This design was run with a modified .lib file in place of the original IHP SG13G2 PDK's. Gate delays, capacitances and power were changed (see the excerpt below), so these are not the results of the original IHP SG13G2. The PDK's .lef, .gds and wire RC files are unchanged.

### config.mk
export PLATFORM = ihp-sg13g2
export DESIGN_NAME = bcd_to_bin_flat
export DESIGN_NICKNAME = d
export VERILOG_FILES = /design/src/rtl/bcd_to_bin_pkg.sv /design/src/rtl/bcd_to_bin_if.sv /design/src/rtl/bcd_to_bin_digit_adj.sv /design/src/rtl/bcd_to_bin.sv /design/src/flat_wrapper.sv
export SDC_FILE = /design/constraint.sdc
export NUM_CORES = 1
export LEC_CHECK = 0
export ABC_AREA = 1
export BUFFER_PORTS_ARGS = -buffer_cell sg13g2_buf_2
export CELL_PAD_IN_SITES_DETAIL_PLACEMENT = 1
export CELL_PAD_IN_SITES_GLOBAL_PLACEMENT = 1
export CORE_MARGIN = 17
export CORE_UTILIZATION = 43
export DETAILED_ROUTE_END_ITERATION = 10
export GPL_ROUTABILITY_DRIVEN = 0
export HOLD_SLACK_MARGIN = 0.08
export LIB_FILES = /design/modified/sg13g2_stdcell_typ_1p20V_25C.lib
export PLACE_DENSITY = 0.81
export SLEW_MARGIN = 20
export SYNTH_ARGS = -nofsm -noshare
export SYNTH_HDL_FRONTEND = slang
export SYNTH_SLANG_ARGS = --single-unit
### constraint.sdc
create_clock -name clk -period 1.35 [get_ports clk]
set_clock_uncertainty 0.05 [all_clocks]
set_input_delay 0.2025 -clock clk [delete_from_list [all_inputs] [get_ports clk]]
set_output_delay 0.2025 -clock clk [all_outputs]
set_load 0.02 [all_outputs]
### src/rtl/bcd_to_bin_pkg.sv
// Shared definitions for the BCD-to-binary converter: FSM state encoding and
// the digit geometry / correction constants of the reverse double-dabble step.
// No ports; imported by every other file of the converter.
package bcd_to_bin_pkg;

    typedef enum logic [1:0] {
        IDLE = 2'd0,
        OP   = 2'd1,
        DONE = 2'd2
    } state_t;

    localparam int NUM_DIGITS = 4;
    localparam int DIGIT_W    = 4;
    // A shifted digit at or above 8 held a borrowed "10" from its upper
    // neighbour; subtracting 3 turns that binary 16/2 = 8 into the decimal 5.
    localparam int ADJ_THRESH = 8;
    localparam int ADJ_VAL    = 3;

endpackage

### src/rtl/bcd_to_bin_if.sv
// Handshake/data bundle between a controller and the BCD-to-binary converter.
// master: drives start and the four BCD digits, observes ready/done_tick/bin.
// slave : the converter side, the mirror image of master.
interface bcd_to_bin_if #(
    parameter int W = 14
);
    logic         start;
    logic [3:0]   bcd3;
    logic [3:0]   bcd2;
    logic [3:0]   bcd1;
    logic [3:0]   bcd0;
    logic         ready;
    logic         done_tick;
    logic [W-1:0] bin;

    modport master (
        output start, bcd3, bcd2, bcd1, bcd0,
        input  ready, done_tick, bin
    );

    modport slave (
        input  start, bcd3, bcd2, bcd1, bcd0,
        output ready, done_tick, bin
    );
endinterface

### src/rtl/bcd_to_bin_digit_adj.sv
// Purpose: per-digit correction of one reverse double-dabble step (>=8 -> -3).
// Latency: combinational, zero cycles.
// Backpressure: none; pure function of din_i.
// Ports: din_i - digit after the right shift, dout_o - corrected digit.
module bcd_digit_adj
    import bcd_to_bin_pkg::*;
(
    input  logic [DIGIT_W-1:0] din_i,
    output logic [DIGIT_W-1:0] dout_o
);

    always_comb begin
        dout_o = din_i;
        if (din_i >= DIGIT_W'(ADJ_THRESH)) begin
            dout_o = din_i - DIGIT_W'(ADJ_VAL);
        end
    end

endmodule

### src/rtl/bcd_to_bin.sv
// Purpose: 4-digit packed BCD to unsigned binary, one result bit per clock.
// Latency: done_tick W cycles after the start edge; one conversion per W+2 cycles.
// Backpressure: start is only accepted while ready=1, otherwise ignored.
// Ports: clk, reset (synchronous, active-high); bus (slave modport) carries
//        start/bcd3..bcd0 in and ready/done_tick/bin out.
module bcd_to_bin
    import bcd_to_bin_pkg::*;
#(
    parameter int W = 14
) (
    input  logic         clk,
    input  logic         reset,
    bcd_to_bin_if.slave  bus
);

    localparam int CNT_W = $clog2(W + 1);
    localparam int REG_W = NUM_DIGITS * DIGIT_W;

    state_t             state_q, state_d;
    logic [CNT_W-1:0]   cnt_q,   cnt_d;
    logic [REG_W-1:0]   dig_q,   dig_d;
    logic [W-1:0]       bin_q,   bin_d;

    logic [REG_W-1:0]   dig_shift;
    logic [REG_W-1:0]   dig_adj;

    // The whole digit string shifts as one register; each digit's LSB falls
    // into the MSB of the digit below, and d0's LSB leaves toward bin.
    assign dig_shift = dig_q >> 1;

    for (genvar g = 0; g < NUM_DIGITS; g++) begin : g_adj
        bcd_digit_adj u_adj (
            .din_i  (dig_shift[g*DIGIT_W +: DIGIT_W]),
            .dout_o (dig_adj[g*DIGIT_W +: DIGIT_W])
        );
    end

    always_ff @(posedge clk) begin
        if (reset) begin
            state_q <= IDLE;
            cnt_q   <= '0;
            dig_q   <= '0;
            bin_q   <= '0;
        end else begin
            state_q <= state_d;
            cnt_q   <= cnt_d;
            dig_q   <= dig_d;
            bin_q   <= bin_d;
        end
    end

    always_comb begin
        state_d = state_q;
        cnt_d   = cnt_q;
        dig_d   = dig_q;
        bin_d   = bin_q;

        case (state_q)
            IDLE: begin
                if (bus.start) begin
                    dig_d   = {bus.bcd3, bus.bcd2, bus.bcd1, bus.bcd0};
                    bin_d   = '0;
                    cnt_d   = CNT_W'(W);
                    state_d = OP;
                end
            end
            OP: begin
                dig_d = dig_adj;
                bin_d = {dig_q[0], bin_q[W-1:1]};
                cnt_d = cnt_q - CNT_W'(1);
                // cnt_q==1 means this edge performs the last iteration.
                if (cnt_q == CNT_W'(1)) begin
                    state_d = DONE;
                end
            end
            DONE: begin
                state_d = IDLE;
            end
            default: begin
                state_d = IDLE;
            end
        endcase
    end

    assign bus.ready     = (state_q == IDLE);
    assign bus.done_tick = (state_q == DONE);
    assign bus.bin       = bin_q;

endmodule

### src/flat_wrapper.sv
// flat-port wrapper written by rule: the top's interface ports become plain ports
module bcd_to_bin_flat import bcd_to_bin_pkg::*;
#(
    parameter int W = 14
)
  (clk, reset, bus_start, bus_bcd3, bus_bcd2, bus_bcd1, bus_bcd0, bus_ready, bus_done_tick, bus_bin);
  bcd_to_bin_if #(.W(W)) bus_i ();
  input  logic clk;
  input  logic reset;
  input wire logic [$bits(bus_i.start)-1:0] bus_start;
  input wire logic [$bits(bus_i.bcd3)-1:0] bus_bcd3;
  input wire logic [$bits(bus_i.bcd2)-1:0] bus_bcd2;
  input wire logic [$bits(bus_i.bcd1)-1:0] bus_bcd1;
  input wire logic [$bits(bus_i.bcd0)-1:0] bus_bcd0;
  output wire logic [$bits(bus_i.ready)-1:0] bus_ready;
  output wire logic [$bits(bus_i.done_tick)-1:0] bus_done_tick;
  output wire logic [$bits(bus_i.bin)-1:0] bus_bin;
  assign bus_i.start = bus_start;
  assign bus_i.bcd3 = bus_bcd3;
  assign bus_i.bcd2 = bus_bcd2;
  assign bus_i.bcd1 = bus_bcd1;
  assign bus_i.bcd0 = bus_bcd0;
  assign bus_ready = bus_i.ready;
  assign bus_done_tick = bus_i.done_tick;
  assign bus_bin = bus_i.bin;
  bcd_to_bin #(.W(W)) u_core (.clk(clk), .reset(reset), .bus(bus_i));
endmodule
### ihp-sg13g2_excerpts/config.mk
# Some lines of ihp-sg13g2/config.mk
# The design's config.mk overrides what is set with ?=.
export DONT_USE_CELLS += \
sg13g2_lgcp_1 \
sg13g2_sighold \
sg13g2_slgcp_1 \
sg13g2_dfrbp_2
export IO_PLACER_V ?= Metal2
export IO_PLACER_H ?= Metal3
export MIN_ROUTING_LAYER    ?= Metal2
export MAX_ROUTING_LAYER    ?= Metal5
### ihp-sg13g2_excerpts/tech.lef
# Some lines of ihp-sg13g2/lef/sg13g2_tech.lef
LAYER Metal2
  TYPE ROUTING ;
  DIRECTION VERTICAL ;
  PITCH 0.48 ;
  WIDTH 0.20 ;
END Metal2
LAYER Metal3
  TYPE ROUTING ;
  DIRECTION HORIZONTAL ;
  PITCH 0.42 ;
  WIDTH 0.20 ;
END Metal3
LAYER Metal4
  TYPE ROUTING ;
  DIRECTION VERTICAL ;
  PITCH 0.48 ;
  WIDTH 0.20 ;
END Metal4
LAYER Metal5
  TYPE ROUTING ;
  DIRECTION HORIZONTAL ;
  PITCH 0.42 ;
  WIDTH 0.20 ;
END Metal5
# Some lines of ihp-sg13g2/lef/sg13g2_stdcell.lef
SITE CoreSite
  CLASS CORE ;
  SIZE 0.48 BY 3.78 ;
END CoreSite
### ihp-sg13g2_excerpts/setRC.tcl
# Some lines of ihp-sg13g2/setRC.tcl
# kohm/um and pF/um, for estimates until the routed wires are extracted.
set_layer_rc -layer Metal2 -resistance 2.53519E-03 -capacitance 1.69121E-04
set_layer_rc -layer Metal3 -resistance 1.54329E-03 -capacitance 1.82832E-04
set_layer_rc -layer Metal4 -resistance 6.31424E-04 -capacitance 1.66454E-04
set_layer_rc -layer Metal5 -resistance 6.84051E-04 -capacitance 8.57431E-05
set_wire_rc -signal -resistance 2.07259E-03 -capacitance 1.73072E-04
set_wire_rc -clock -resistance 2.48603E-03 -capacitance 1.44812E-04
### ihp-sg13g2_excerpts/modified/cells.lib
/* modified .lib: these are not the original PDK's values */
/* Excerpt of the modified library that the flow read. It holds, for a selection of cell families,
   the type with the most instances after synthesis of the first run. Some cells of the worst setup
   path after layout of the first run are included. Some of that path's arcs have their delay table,
   with only the index points near the path's slews and loads. Of an arc's conditions, only those
   that set its delay on the path are kept. The other tables are samples, cut to their first index
   points. Everything else is left out. */
/* /design/modified/sg13g2_stdcell_typ_1p20V_25C.lib (modified) */
library (sg13g2_stdcell_typ_1p20V_25C) {
  delay_model : table_lookup;
  capacitive_load_unit (1,pf);
  leakage_power_unit : "1pW";
  time_unit : "1ns";
  voltage_unit : "1V";
  input_threshold_pct_fall : 50;
  input_threshold_pct_rise : 50;
  nom_voltage : 1.2;
  output_threshold_pct_fall : 50;
  output_threshold_pct_rise : 50;
  slew_lower_threshold_pct_fall : 20;
  slew_lower_threshold_pct_rise : 20;
  slew_upper_threshold_pct_fall : 80;
  slew_upper_threshold_pct_rise : 80;
  power_lut_template (POWER_7x7ds1) {
    variable_1 : input_transition_time;
    variable_2 : total_output_net_capacitance;
  }
  lu_table_template (TIMING_DELAY_7x7ds1) {
    variable_1 : input_net_transition;
    variable_2 : total_output_net_capacitance;
  }
  power_lut_template (passive_POWER_7x1ds1) {
    variable_1 : input_transition_time;
  }
  cell (sg13g2_a21oi_1) {
    area : 9.072;
    cell_leakage_power : 149.965;
    pin (Y) {
      direction : "output";
      function : "!((A1*A2)+B1)";
      timing () {
        related_pin : "B1";
        timing_sense : negative_unate;
        timing_type : combinational;
        when : "(A1 * !A2)";
        cell_rise (TIMING_DELAY_7x7ds1) {
          index_1 ("0.0186, 0.0966");
          index_2 ("0.001, 0.0234");
          values ( \
            "0.0500045, 0.201007", \
            "0.0807658, 0.240824" \
          );
        }
      }
      internal_power () {
        related_pin : "B1";
        rise_power (POWER_7x7ds1) {
          index_1 ("0.0186, 0.0966, 0.174");
          index_2 ("0.001, 0.0234, 0.039");
          values ( \
            "0.00136696, 0.0016397, 0.00161454", \
            "0.00133073, 0.00148801, 0.00151728", \
            "0.0014246, 0.00144134, 0.00147762" \
          );
        }
      }
    }
    pin (A1) {
      direction : "input";
      capacitance : 0.00280295;
    }
    pin (A2) {
      direction : "input";
      capacitance : 0.00283603;
    }
    pin (B1) {
      direction : "input";
      capacitance : 0.00267681;
    }
  }
  cell (sg13g2_buf_1) {
    area : 7.2576;
    cell_leakage_power : 89.3568;
    pin (X) {
      direction : "output";
      function : "A";
      timing () {
        related_pin : "A";
        timing_sense : positive_unate;
        timing_type : combinational;
        cell_rise (TIMING_DELAY_7x7ds1) {
          index_1 ("0.0186, 0.0966, 0.174");
          index_2 ("0.001, 0.0234, 0.039");
          values ( \
            "0.0437368, 0.101477, 0.139824", \
            "0.0730174, 0.131321, 0.16973", \
            "0.0913334, 0.150286, 0.188622" \
          );
        }
      }
    }
    pin (A) {
      direction : "input";
      capacitance : 0.00183335;
    }
  }
  cell (sg13g2_dfrbpq_1) {
    area : 48.9888;
    cell_leakage_power : 500.306;
    pin (Q) {
      direction : "output";
      function : "IQ";
      timing () {
        related_pin : "CLK";
        timing_sense : non_unate;
        timing_type : rising_edge;
        cell_fall (TIMING_DELAY_7x7ds1) {
          index_1 ("0.0186, 0.0966");
          index_2 ("0.001, 0.0234");
          values ( \
            "0.209828, 0.2844", \
            "0.260976, 0.33572" \
          );
        }
      }
    }
    pin (CLK) {
      direction : "input";
      capacitance : 0.00224344;
      internal_power () {
        rise_power (passive_POWER_7x1ds1) {
          index_1 ("0.0186, 0.0966");
          values ( \
            "0.00740136, 0.00714254" \
          );
        }
      }
    }
    pin (D) {
      direction : "input";
      capacitance : 0.00114989;
    }
    pin (RESET_B) {
      direction : "input";
      capacitance : 0.00412019;
    }
    ff (IQ,IQN) {
      clear : "RESET_B'";
      clocked_on : "CLK";
      next_state : "D";
    }
  }
  cell (sg13g2_inv_1) {
    area : 5.4432;
    cell_leakage_power : 83.1642;
    pin (Y) {
      direction : "output";
      function : "!(A)";
      timing () {
        related_pin : "A";
        timing_sense : negative_unate;
        timing_type : combinational;
        cell_rise (TIMING_DELAY_7x7ds1) {
          index_1 ("0.0186, 0.0966");
          index_2 ("0.001, 0.0234");
          values ( \
            "0.0183026, 0.0755582", \
            "0.0354517, 0.113367" \
          );
        }
      }
    }
    pin (A) {
      direction : "input";
      capacitance : 0.00289612;
    }
  }
  cell (sg13g2_nand2_1) {
    area : 7.2576;
    cell_leakage_power : 83.683;
    pin (Y) {
      direction : "output";
      function : "!(A*B)";
      timing () {
        related_pin : "A";
        timing_sense : negative_unate;
        timing_type : combinational;
        cell_fall (TIMING_DELAY_7x7ds1) {
          index_1 ("0.0186, 0.0966");
          index_2 ("0.001, 0.0234");
          values ( \
            "0.0346717, 0.142763", \
            "0.0608709, 0.190439" \
          );
        }
      }
    }
    pin (A) {
      direction : "input";
      capacitance : 0.00285707;
    }
    pin (B) {
      direction : "input";
      capacitance : 0.00294834;
    }
  }
  cell (sg13g2_nor2_1) {
    area : 7.2576;
    cell_leakage_power : 90.3866;
    pin (Y) {
      direction : "output";
      function : "!(A+B)";
      timing () {
        related_pin : "B";
        timing_sense : negative_unate;
        timing_type : combinational;
        cell_rise (TIMING_DELAY_7x7ds1) {
          index_1 ("0.0186, 0.0966, 0.174");
          index_2 ("0.001, 0.0234, 0.039");
          values ( \
            "0.0368614, 0.174599, 0.268296", \
            "0.060651, 0.211316, 0.305116", \
            "0.0735012, 0.245907, 0.341046" \
          );
        }
      }
      internal_power () {
        related_pin : "B";
        rise_power (POWER_7x7ds1) {
          index_1 ("0.0186, 0.0966");
          index_2 ("0.001, 0.0234, 0.039");
          values ( \
            "0.00203968, 0.00242118, 0.00242347", \
            "0.00196351, 0.00218989, 0.00222233" \
          );
        }
      }
    }
    pin (A) {
      direction : "input";
      capacitance : 0.00307109;
    }
    pin (B) {
      direction : "input";
      capacitance : 0.00294825;
    }
  }
  cell (sg13g2_o21ai_1) {
    area : 9.072;
    cell_leakage_power : 174.763;
    pin (Y) {
      direction : "output";
      function : "!((A1+A2)*B1)";
      timing () {
        related_pin : "B1";
        timing_sense : negative_unate;
        timing_type : combinational;
        when : "(!A1 * A2)";
        cell_fall (TIMING_DELAY_7x7ds1) {
          index_1 ("0.0186, 0.0966, 0.174, 0.3294");
          index_2 ("0.001, 0.0234, 0.039");
          values ( \
            "0.0393869, 0.161793, 0.244694", \
            "0.0662011, 0.212727, 0.296875", \
            "0.0804399, 0.256269, 0.346125", \
            "0.0986573, 0.323411, 0.428635" \
          );
        }
      }
    }
    pin (A1) {
      direction : "input";
      capacitance : 0.00330412;
    }
    pin (A2) {
      direction : "input";
      capacitance : 0.00327379;
    }
    pin (B1) {
      direction : "input";
      capacitance : 0.00314544;
    }
  }
  cell (sg13g2_tiehi) {
    area : 7.2576;
    cell_leakage_power : 57.4854;
    pin (L_HI) {
      direction : "output";
      function : "1";
    }
  }
  cell (sg13g2_xnor2_1) {
    area : 14.5152;
    cell_leakage_power : 243.459;
    pin (Y) {
      direction : "output";
      function : "!(A^B)";
      timing () {
        related_pin : "A";
        timing_sense : non_unate;
        timing_type : combinational;
        cell_rise (TIMING_DELAY_7x7ds1) {
          index_1 ("0.0186, 0.0966");
          index_2 ("0.001, 0.0234, 0.039");
          values ( \
            "0.0592917, 0.203192, 0.301218", \
            "0.0893122, 0.238255, 0.336678" \
          );
        }
      }
    }
    pin (A) {
      direction : "input";
      capacitance : 0.00466609;
    }
    pin (B) {
      direction : "input";
      capacitance : 0.0042233;
    }
  }
}
(results with the modified .lib)
# The excerpt's cells in the synthesized netlist of the first run
[synth_cell_usage]
columns = ["cell_type", "n", "area_um2"]
rows = [
  ["nor2_1", 41, 297.6],
  ["dfrbpq_1", 36, 1763.6],
  ["nand2_1", 20, 145.2],
  ["a21oi_1", 19, 172.4],
  ["o21ai_1", 18, 163.3],
  ["inv_1", 11, 59.9],
  ["buf_1", 5, 36.3],
  ["xnor2_1", 1, 14.5],
  ["tiehi", 1, 7.3],
  ["other types (9)", 58, 594.4],
  ["all cells", 210, 3254.4],
]

# Cell delays on the worst setup path of the routed design of the first run
# Loads are pin plus wire capacitance. Wire resistance can move a delay away from a plain table lookup.
[layout_launch]
path_type = "register to register"
launch_clock_arrival_ns = 0.1798
[layout_path_arcs]
columns = ["cell_type", "arc", "edge_in_out", "input_wire_delay_ns", "in_slew_ns", "fanout", "load_cap_pF", "cell_delay_ns", "out_arrival_ns"]
rows = [
  ["dfrbpq_1", "CLK->Q", "rise->fall", 0.0000, 0.0328, 2, 0.0076, 0.2410, 0.4208],
  ["inv_1", "A->Y", "fall->rise", 0.0001, 0.0438, 3, 0.0136, 0.0596, 0.4804],
  ["nand2_1", "A->Y", "rise->fall", 0.0001, 0.0580, 4, 0.0200, 0.1488, 0.6293],
  ["nand2_2", "B->Y", "fall->rise", 0.0002, 0.1460, 6, 0.0266, 0.1288, 0.7583],
  ["buf_1", "A->X", "rise->rise", 0.0002, 0.0999, 7, 0.0332, 0.1560, 0.9145],
  ["o21ai_1", "B1->Y", "rise->fall", 0.0004, 0.1244, 1, 0.0048, 0.0980, 1.0130],
  ["a21oi_1", "B1->Y", "fall->rise", 0.0000, 0.0756, 1, 0.0036, 0.0908, 1.1039],
  ["nor2_1", "B->Y", "rise->fall", 0.0000, 0.0731, 1, 0.0048, 0.0504, 1.1543],
  ["nor2_1", "B->Y", "fall->rise", 0.0000, 0.0346, 1, 0.0034, 0.0570, 1.2114],
]
[layout_capture]
t_arrival_ns = 1.2114
t_required_ns = 1.3138
setup_slack_ns = 0.1024

(results with the modified .lib)
==> impl_metrics.tcl, run 1 <==
set metrics [dict create \
    status "finished, final reports clean" \
    synth_top_area_share_pct 54.19 \
    syn_inst 210 \
    finalSetupViolCount 0 \
    fin_nets 314 \
    holdWs_ns 0.1432 \
    final_cell_mix "nor2_1, buf_2, dfrbpq_1, tiehi, nand2_1" \
    pin_count 35 \
    post-route-period-util_pct 92.42 \
    hp-class "in -> reg" \
    die_w_um 121.0 \
    synth_top_cell_by_area "dfrbpq_1" \
    drv_cap 0 \
    critical_path_buf_inv_count 2 \
    p_leak_nw 182.8 \
    fin_setup_tns_ns 0 \
    dpl.hpwl_um 4987 \
    slowest_delay_ns 0.24 \
    hold_depth 2 \
    clk_pin_slew_worst_paths_ns 0.03 \
    drv_fanout 0 \
    clock_latency_ns 0.18 \
    grt_overflow_total 0 \
    ctsHtreeMaxLevel 3 \
    end_kind "flip-flop" \
    dr.pass1.iters 4 \
    cp_common_cell "nor2_1" \
    worstMarginPinSlew_ns 0.2452 \
    drtAntennaViolNets 0 \
    cts_max_path_buffers 2 \
    rrSetupSlack_ns 0.10 \
    vdd_drop_max_v 0.004612 \
    die_height_um 121.0 \
    vias 1590 \
    cts_tree "built" \
    cp-startpoint "u_core.state_q[1]" \
    final.fill_count 535 \
    whs_endpoint "u_core.bus.bin[2]" \
    antenna_cells 0 \
    critPathArrivalTime_ns 1.21 \
    syn_to_final_growth_pct 22.24 \
    dp_cells 284 \
    netlist_area_um2 3255 \
    cp_top_family "simple AND/OR/NAND/NOR gates" \
    yosys-top-cells-area "dfrbpq_1, nor2_1, a22oi_1" \
    start_kind "flip-flop" \
    start_util_pct 45.30 \
    crit_chain "inv_1 -> nand2_1 -> nand2_2 -> buf_1 -> o21ai_1 -> a21oi_1 -> nor2_1 -> nor2_1" \
    seq_area_frac_synth_pct 54.19 \
    hold_buffers 0 \
    synth_area_per_cell_um2 15.50 \
    grt_antenna_before_repair 0 \
    reg2regPathDepth 8 \
    drive_gt1_share_pct 17.85 \
    final_cells 297 \
    reg2reg_from "u_core.state_q[1]" \
    cpMaxStageDelayCell "dfrbpq_1" \
    root_buffer "buf_4" \
    crit_fanout 7 \
    port_buffers 34 \
    synth-seq-cells 36 \
    drt-initial-drc-count 56 \
    core-area_um2 7185 \
    die_area_um2 14640 \
    min_from "reset" \
    grt_pass1_vias 1739 \
    relSlewSlack_pct 90.22 \
    reg2reg_to "u_core.dig_q[3]" \
    critical_path_class "reg -> reg" \
    via_per_inst 5.354 \
    rsz0062_at_grt "no" \
    min_period_ns 1.248 \
    drc 0 \
    cts.sinks 36 \
    slew_violations 0 \
    grt_pass1_wl_um 10210 \
    ys_types 18 \
    finalWirelength_um 6331 \
    cts_inserted_buffers 9 \
    synth_warnings 1 \
    grtUsageTotal_pct 6.289 \
    taps 0 \
    wl_per_cell_um 21.32 \
    hold_violations 0 \
    grt_max_degree 9 \
    fmax_ghz 0.8015 \
    p_per_area_nw_per_um2 441.1 \
    rows 22 \
    required_ns 1.31 \
]
[per-layer routing]
metal   global-route usage, %  routed length [µm]  share of wire, %  up-vias
Metal5                      0                   0                 0        -
Metal2                  16.27                3578                57      693
Metal1                      -                   -                 -      877
Metal3                  9.665                2679                42       20
Metal4                      0                  73               1.2        0
[worst max-delay path by stage]
stage                              endpoint  slack, ns  depth (start not counted)
after global placement    u_core.bus.bin[7]       0.17                          7
after detailed placement   u_core.dig_q[12]       0.12                          7
final                       u_core.dig_q[3]       0.10                          8
after floorplan             u_core.dig_q[6]       0.32                          9
after global routing       u_core.dig_q[12]      0.005                          7
after CTS                   u_core.dig_q[3]       0.09                          8
[where the power goes]
part	internal [W]	switching, W
clock network	0.000201	0.000214
logic	0.0000791	0.000179
registers	0.00104	0.0000458
total	0.00132	0.000439
[cell usage after synthesis]
master	number
a21oi_1	19
a22oi_1	18
buf_1	5
buf_2	4
buf_4	1
buf_8	2
dfrbpq_1	36
inv_1	11
inv_2	1
nand2_1	20
nand2_2	2
nand3_1	10
nor2_1	41
nor2b_1	11
nor3_1	9
o21ai_1	18
tiehi	1
xnor2_1	1
[worst register-to-register path, stage delays in order, from the launching register on]
cell	delay (ns)
dfrbpq_1	0.24
inv_1	0.06
nand2_1	0.15
nand2_2	0.13
buf_1	0.16
o21ai_1	0.10
a21oi_1	0.09
nor2_1	0.05
nor2_1	0.06
[stage by stage]
stage          area [µm²]  setup slack (ns)  utilization [%]  total power, W
6_report             3979            0.1024            55.38        0.001755
5_1_grt              3979          0.005308            55.38        0.001871
4_1_cts              3977           0.09256            55.35        0.001775
3_5_place_dp         3810            0.1167            53.03        0.001346
3_3_place_gp         3810            0.1726            53.03        0.001338
2_1_floorplan        3509            0.3179                -        0.001265
[logic make-up (layout without fill, tap and decap cells)]
logic type	after synthesis	after routing	synth area share, %
xor+xnor	1	1	0.4460
other cells	1	36	0.2230
simple gates	93	93	22.64
flops	36	36	54.19
buf+inv	24	76	6.189
compound gates	55	55	16.31
[area by class of cell]
| type | instances | area [µm²] | share of cell area, % |
|---|---|---|---|
| flip-flops and latches | 36 | 1764 | 44.32 |
| clock buffers | 13 | 166.9 | 4.195 |
| multi-input cells | 149 | 1283 | 32.24 |
| repair buffers | 51 | 437.3 | 10.99 |
| tie cells | 36 | 261.3 | 6.566 |
| inverters | 12 | 67.13 | 1.687 |
[registers in the layout (all words and copies together), names as in the netlist]
signal / count
u_core.dig_q: 16
u_core.bus.bin: 14
u_core.cnt_q: 4
u_core.state_q: 2
[timing repair]
item | in CTS | in global routing
endpoints found under the hold margin | 0 | 0
setup buffers | 0 | 0
setup endpoints to repair | 0 | 1
gates resized for setup | 0 | 1
Power figures use the tool's default switching activity.
==> inputs of run 2 (changes only) <==
Settings changed: REMOVE_ABC_BUFFERS from default to 1.
(results with the modified .lib)
==> run 2 against run 1 <==
Compared with the run above:
- die area did not move
- sequential cell count stayed put
- cell area rose by 0.82%
- largest cell class unchanged
==> impl_metrics.tcl, run 2 (synthesized netlist as in run 1, its figures left out) <==
set metrics [dict create \
    vdd_drop_max_v 0.002797 \
    core-area_um2 7185 \
    cp_common_cell "nand3_1" \
    drv_fanout 0 \
    cts.sinks 36 \
    clk_pin_slew_worst_paths_ns 0.03 \
    wl_per_cell_um 21.61 \
    via_per_inst 5.372 \
    start_util_pct 45.30 \
    p_leak_nw 178.5 \
    port_buffers 34 \
    ctsHtreeMaxLevel 3 \
    critical_path_class "reg -> reg" \
    fmax_ghz 0.8366 \
    hold_violations 0 \
    grt_pass1_vias 1731 \
    place_ws_ns 0.1248 \
    drive_gt1_share_pct 17.94 \
    grt_antenna_before_repair 0 \
    pin_count 35 \
    root_buffer "buf_4" \
    cp_top_family "simple AND/OR/NAND/NOR gates" \
    min_from "reset" \
    dpl.hpwl_um 5041 \
    drt-initial-drc-count 70 \
    min_period_ns 1.195 \
    cts_inserted_buffers 9 \
    cts_max_path_buffers 2 \
    reg2reg_to "u_core.cnt_q[3]" \
    taps 0 \
    die_height_um 121.0 \
    final_cell_mix "nor2_1, buf_2, dfrbpq_1, tiehi" \
    die_area_um2 14640 \
    slew_violations 0 \
    hold_buffers 0 \
    crit_chain "inv_1 -> nand2_2 -> buf_1 -> nor2_1 -> nand3_1 -> nand3_1" \
    final.fill_count 535 \
    whs_endpoint "u_core.bus.bin[0]" \
    slowest_delay_ns 0.25 \
    vias 1617 \
    hp-class "in -> reg" \
    rows 22 \
    end_kind "flip-flop" \
    antenna_cells 0 \
    clock_latency_ns 0.18 \
    cp-startpoint "u_core.state_q[1]" \
    drv_cap 0 \
    hold_depth 2 \
    reg2reg_from "u_core.state_q[1]" \
    die_w_um 121.0 \
    critical_path_buf_inv_count 2 \
    cpMaxStageDelayCell "dfrbpq_1" \
    finalWirelength_um 6504 \
    required_ns 1.31 \
    drc 0 \
    critPathArrivalTime_ns 1.16 \
    syn_to_final_growth_pct 23.24 \
    status "finished, final reports clean" \
    largest_register "u_core.dig_q" \
    worstMarginPinSlew_ns 0.2316 \
    grt_pass1_wl_um 10500 \
    dr.pass1.iters 6 \
    grtUsageTotal_pct 6.537 \
    reg2regPathDepth 6 \
    grt_max_degree 9 \
    rsz0062_at_grt "no" \
    start_kind "flip-flop" \
    drtAntennaViolNets 0 \
    rrSetupSlack_ns 0.15 \
    grt_overflow_total 0 \
    post-route-period-util_pct 88.54 \
    p_per_area_nw_per_um2 440.8 \
    largest_reg_flops 16 \
    cts_tree "built" \
    fin_ws_ns 0.1547 \
    holdWs_ns 0.1495 \
    finalSetupViolCount 0 \
    relSlewSlack_pct 90.76 \
    fin_nets 318 \
    crit_fanout 8 \
]
-- run 2: cell type report --
type	count	area, µm²	area share [%]
flip-flops and latches	36	1764	43.96
multi-input cells	149	1286	32.07
repair buffers	55	466.3	11.62
tie cells	36	261.3	6.513
inverters	12	67.13	1.673
clock buffers	13	166.9	4.161
-- run 2: per-stage QoR --
stage	cell area [µm²]	util [%]	power [W]	TNS, ns	instances
global placement	3810	53.03	0.001335	0	284
detailed placement	3810	53.03	0.001347	0	284
global route	4012	55.83	0.001885	0	301
finish	4012	55.83	0.001768	0	301
CTS	3977	55.35	0.001777	0	297
floorplan	3375	-	0.001239	-1.578	233
-- run 2: worst register-to-register path, delay by kind of cell (launching register included) --
| family | cells | stage delay [ns] |
|---|---|---|
| AND/OR/NAND/NOR | 4 | 0.51 |
| flip-flops | 1 | 0.25 |
| buffers and inverters | 2 | 0.22 |
-- run 2: report_power, final --
part	internal, W	switching [W]
combinational	0.0000816	0.000187
clock	0.000201	0.000220
sequential	0.00104	0.0000419
-- run 2: repair_timing --
action	CTS	global route
setup buffers	0	4
endpoints found under the setup margin	0	5
resized for setup	0	2
-- run 2: worst max path at each step --
stage	to	slack, ns	cells after the start
final	u_core.cnt_q[3]	0.15	6
after global routing	u_core.cnt_q[3]	0.02	6
after CTS	u_core.dig_q[13]	0.10	7
after detailed placement	u_core.dig_q[6]	0.12	8
after global placement	u_core.dig_q[7]	0.20	8
after floorplan	u_core.cnt_q[1]	-0.14	5
-- run 2: per-layer routing --
layer	wire length [µm]	global-route usage (%)
Metal4	64	0
Metal5	0	0
Metal3	2794	9.990
Metal2	3644	16.98
==> inputs of run 3 (changes only) <==
Settings changed: PLACE_DENSITY 0.81 to 0.77.
(results with the modified .lib)
==> run 3 against run 2 <==
Compared with the run above:
- worst hold slack better by 0.044 ns
- critical path depth up 2
- via count about the same
- highest routed layer unchanged
- register-to-register slack about the same
- sequential power about the same
- combinational power about the same
==> impl_metrics.tcl, run 3 (synthesized netlist as in run 1, its figures left out) <==
set metrics [dict create \
    ctsHtreeMaxLevel 3 \
    end_kind "flip-flop" \
    die_area_um2 14640 \
    critical_path_class "reg -> reg" \
    reg2regPathDepth 8 \
    wl_per_cell_um 21.41 \
    final_cells 302 \
    syn_to_final_growth_pct 23.30 \
    worstMarginPinSlew_ns 0.2171 \
    cts_max_path_buffers 2 \
    dr.pass1.iters 4 \
    rows 22 \
    crit_fanout 6 \
    slew_violations 0 \
    taps 0 \
    grt_antenna_before_repair 0 \
    drive_gt1_share_pct 16.89 \
    cts.sinks 36 \
    clk_pin_slew_worst_paths_ns 0.03 \
    slowest_delay_ns 0.25 \
    clock_latency_ns 0.19 \
    via_per_inst 5.358 \
    routed-wl-metal3_um 2820 \
    die_height_um 121.0 \
    total_power_w 0.001780 \
    drt-initial-drc-count 44 \
    largest_register "u_core.dig_q" \
    grt_pass1_vias 1801 \
    grt_max_degree 9 \
    finalWirelength_um 6465 \
    p_per_area_nw_per_um2 443.5 \
    p_leak_nw 176.9 \
    drtAntennaViolNets 0 \
    die_w_um 121.0 \
    fin_nets 319 \
    status "finished, final reports clean" \
    start_util_pct 45.30 \
    wl_metal2_um 3597 \
    metal4_length_um 47 \
    post-route-period-util_pct 87.70 \
    drv_fanout 0 \
    final_common_cell "nor2_1" \
    hold_depth 3 \
    largest_reg_flops 16 \
    reg2reg_to "u_core.bus.bin[8]" \
    reg2reg_from "u_core.state_q[1]" \
    cts_inserted_buffers 9 \
    fin_setup_tns_ns 0 \
    critPathArrivalTime_ns 1.15 \
    hold_violations 0 \
    pin_count 35 \
    hp-class "in -> reg" \
    drc 0 \
    port_buffers 34 \
    fmax_ghz 0.8446 \
    core-area_um2 7185 \
    fin_ws_ns 0.1660 \
    dp_cells 287 \
    grt_pass1_wl_um 10720 \
    cpMaxStageDelayCell "dfrbpq_1" \
    min_from "bus_bcd3[1]" \
    start_kind "flip-flop" \
    grtUsageTotal_pct 6.565 \
    drv_cap 0 \
    rrSetupSlack_ns 0.17 \
    vias 1618 \
    antenna_cells 0 \
    vdd_drop_max_v 0.002339 \
    min_period_ns 1.184 \
    grt_overflow_total 0 \
    cts_tree "built" \
    relSlewSlack_pct 91.34 \
    required_ns 1.32 \
    final_cell_mix "nor2_1, buf_2, dfrbpq_1, tiehi, buf_1" \
    place_ws_ns 0.09792 \
    root_buffer "buf_4" \
    finalSetupViolCount 0 \
    whs_endpoint "u_core.dig_q[13]" \
    hold_buffers 0 \
    dpl.hpwl_um 4941 \
    crit_chain "inv_1 -> nand2_2 -> nand2_2 -> inv_2 -> buf_1 -> buf_1 -> a22oi_1 -> nor2_1" \
]
[run 3: changes by cell type in the layout (fill, tap and decap cells not counted)]
| cell | before | now |
|---|---|---|
| buf_1 | 18 | 22 |
| buf_2 | 41 | 38 |
[run 3: power breakdown]
| group | switching, W | total, W | internal (W) |
|---|---|---|---|
| registers | 0.0000416 | 0.00108 | 0.00104 |
| logic | 0.000186 | 0.000268 | 0.0000813 |
| clock network | 0.000233 | 0.000435 | 0.000201 |
[run 3: worst max path at each step]
stage                                 start           endpoint  cells after the start
after floorplan           u_core.state_q[0]    u_core.cnt_q[1]                      5
after global placement    u_core.state_q[1]    u_core.dig_q[6]                      8
after detailed placement  u_core.state_q[1]   u_core.dig_q[14]                      7
after CTS                 u_core.state_q[1]   u_core.dig_q[14]                      7
after global routing      u_core.state_q[1]    u_core.cnt_q[2]                      8
final                     u_core.state_q[1]  u_core.bus.bin[8]                      8
[run 3: final cells by class]
cell class / count / area [µm²]
sequential: 36 / 1764
clock buffer: 13 / 166.9
tie: 36 / 261.3
multi-input combinational: 149 / 1286
fill: 536 / 3172
timing repair buffer: 56 / 468.1
inverter: 12 / 67.13
[run 3: what timing repair did]
item                                    4_1_cts  5_1_grt
resized for setup                             0        1
setup buffers                                 0        2
endpoints found under the setup margin        0       15
[run 3: worst max-delay path, delay by kind of cell, from the launching register on]
family	cells	cell delay, ns
AO/OA/AOI/OAI	1	0.08
buffers and inverters	4	0.38
flip-flops	1	0.25
AND/OR/NAND/NOR	3	0.25
[run 3: per-layer routing]
metal	vias to the layer above	part of all wire, %	track usage [%]
Metal5	-	0	0
Metal4	0	0.73	0
Metal3	12	44	10.66
Metal2	721	56	16.23
Metal1	885	-	-
[run 3: per-stage QoR]
stage                     cell area [µm²]  utilization (%)  hold WS, ns
after floorplan                      3375                -       0.2196
after global placement               3828            53.28       0.3412
after detailed placement             3828            53.28       0.3508
after CTS                            3995            55.61       0.1883
after global routing                 4013            55.86       0.1839
final                                4013            55.86       0.1930
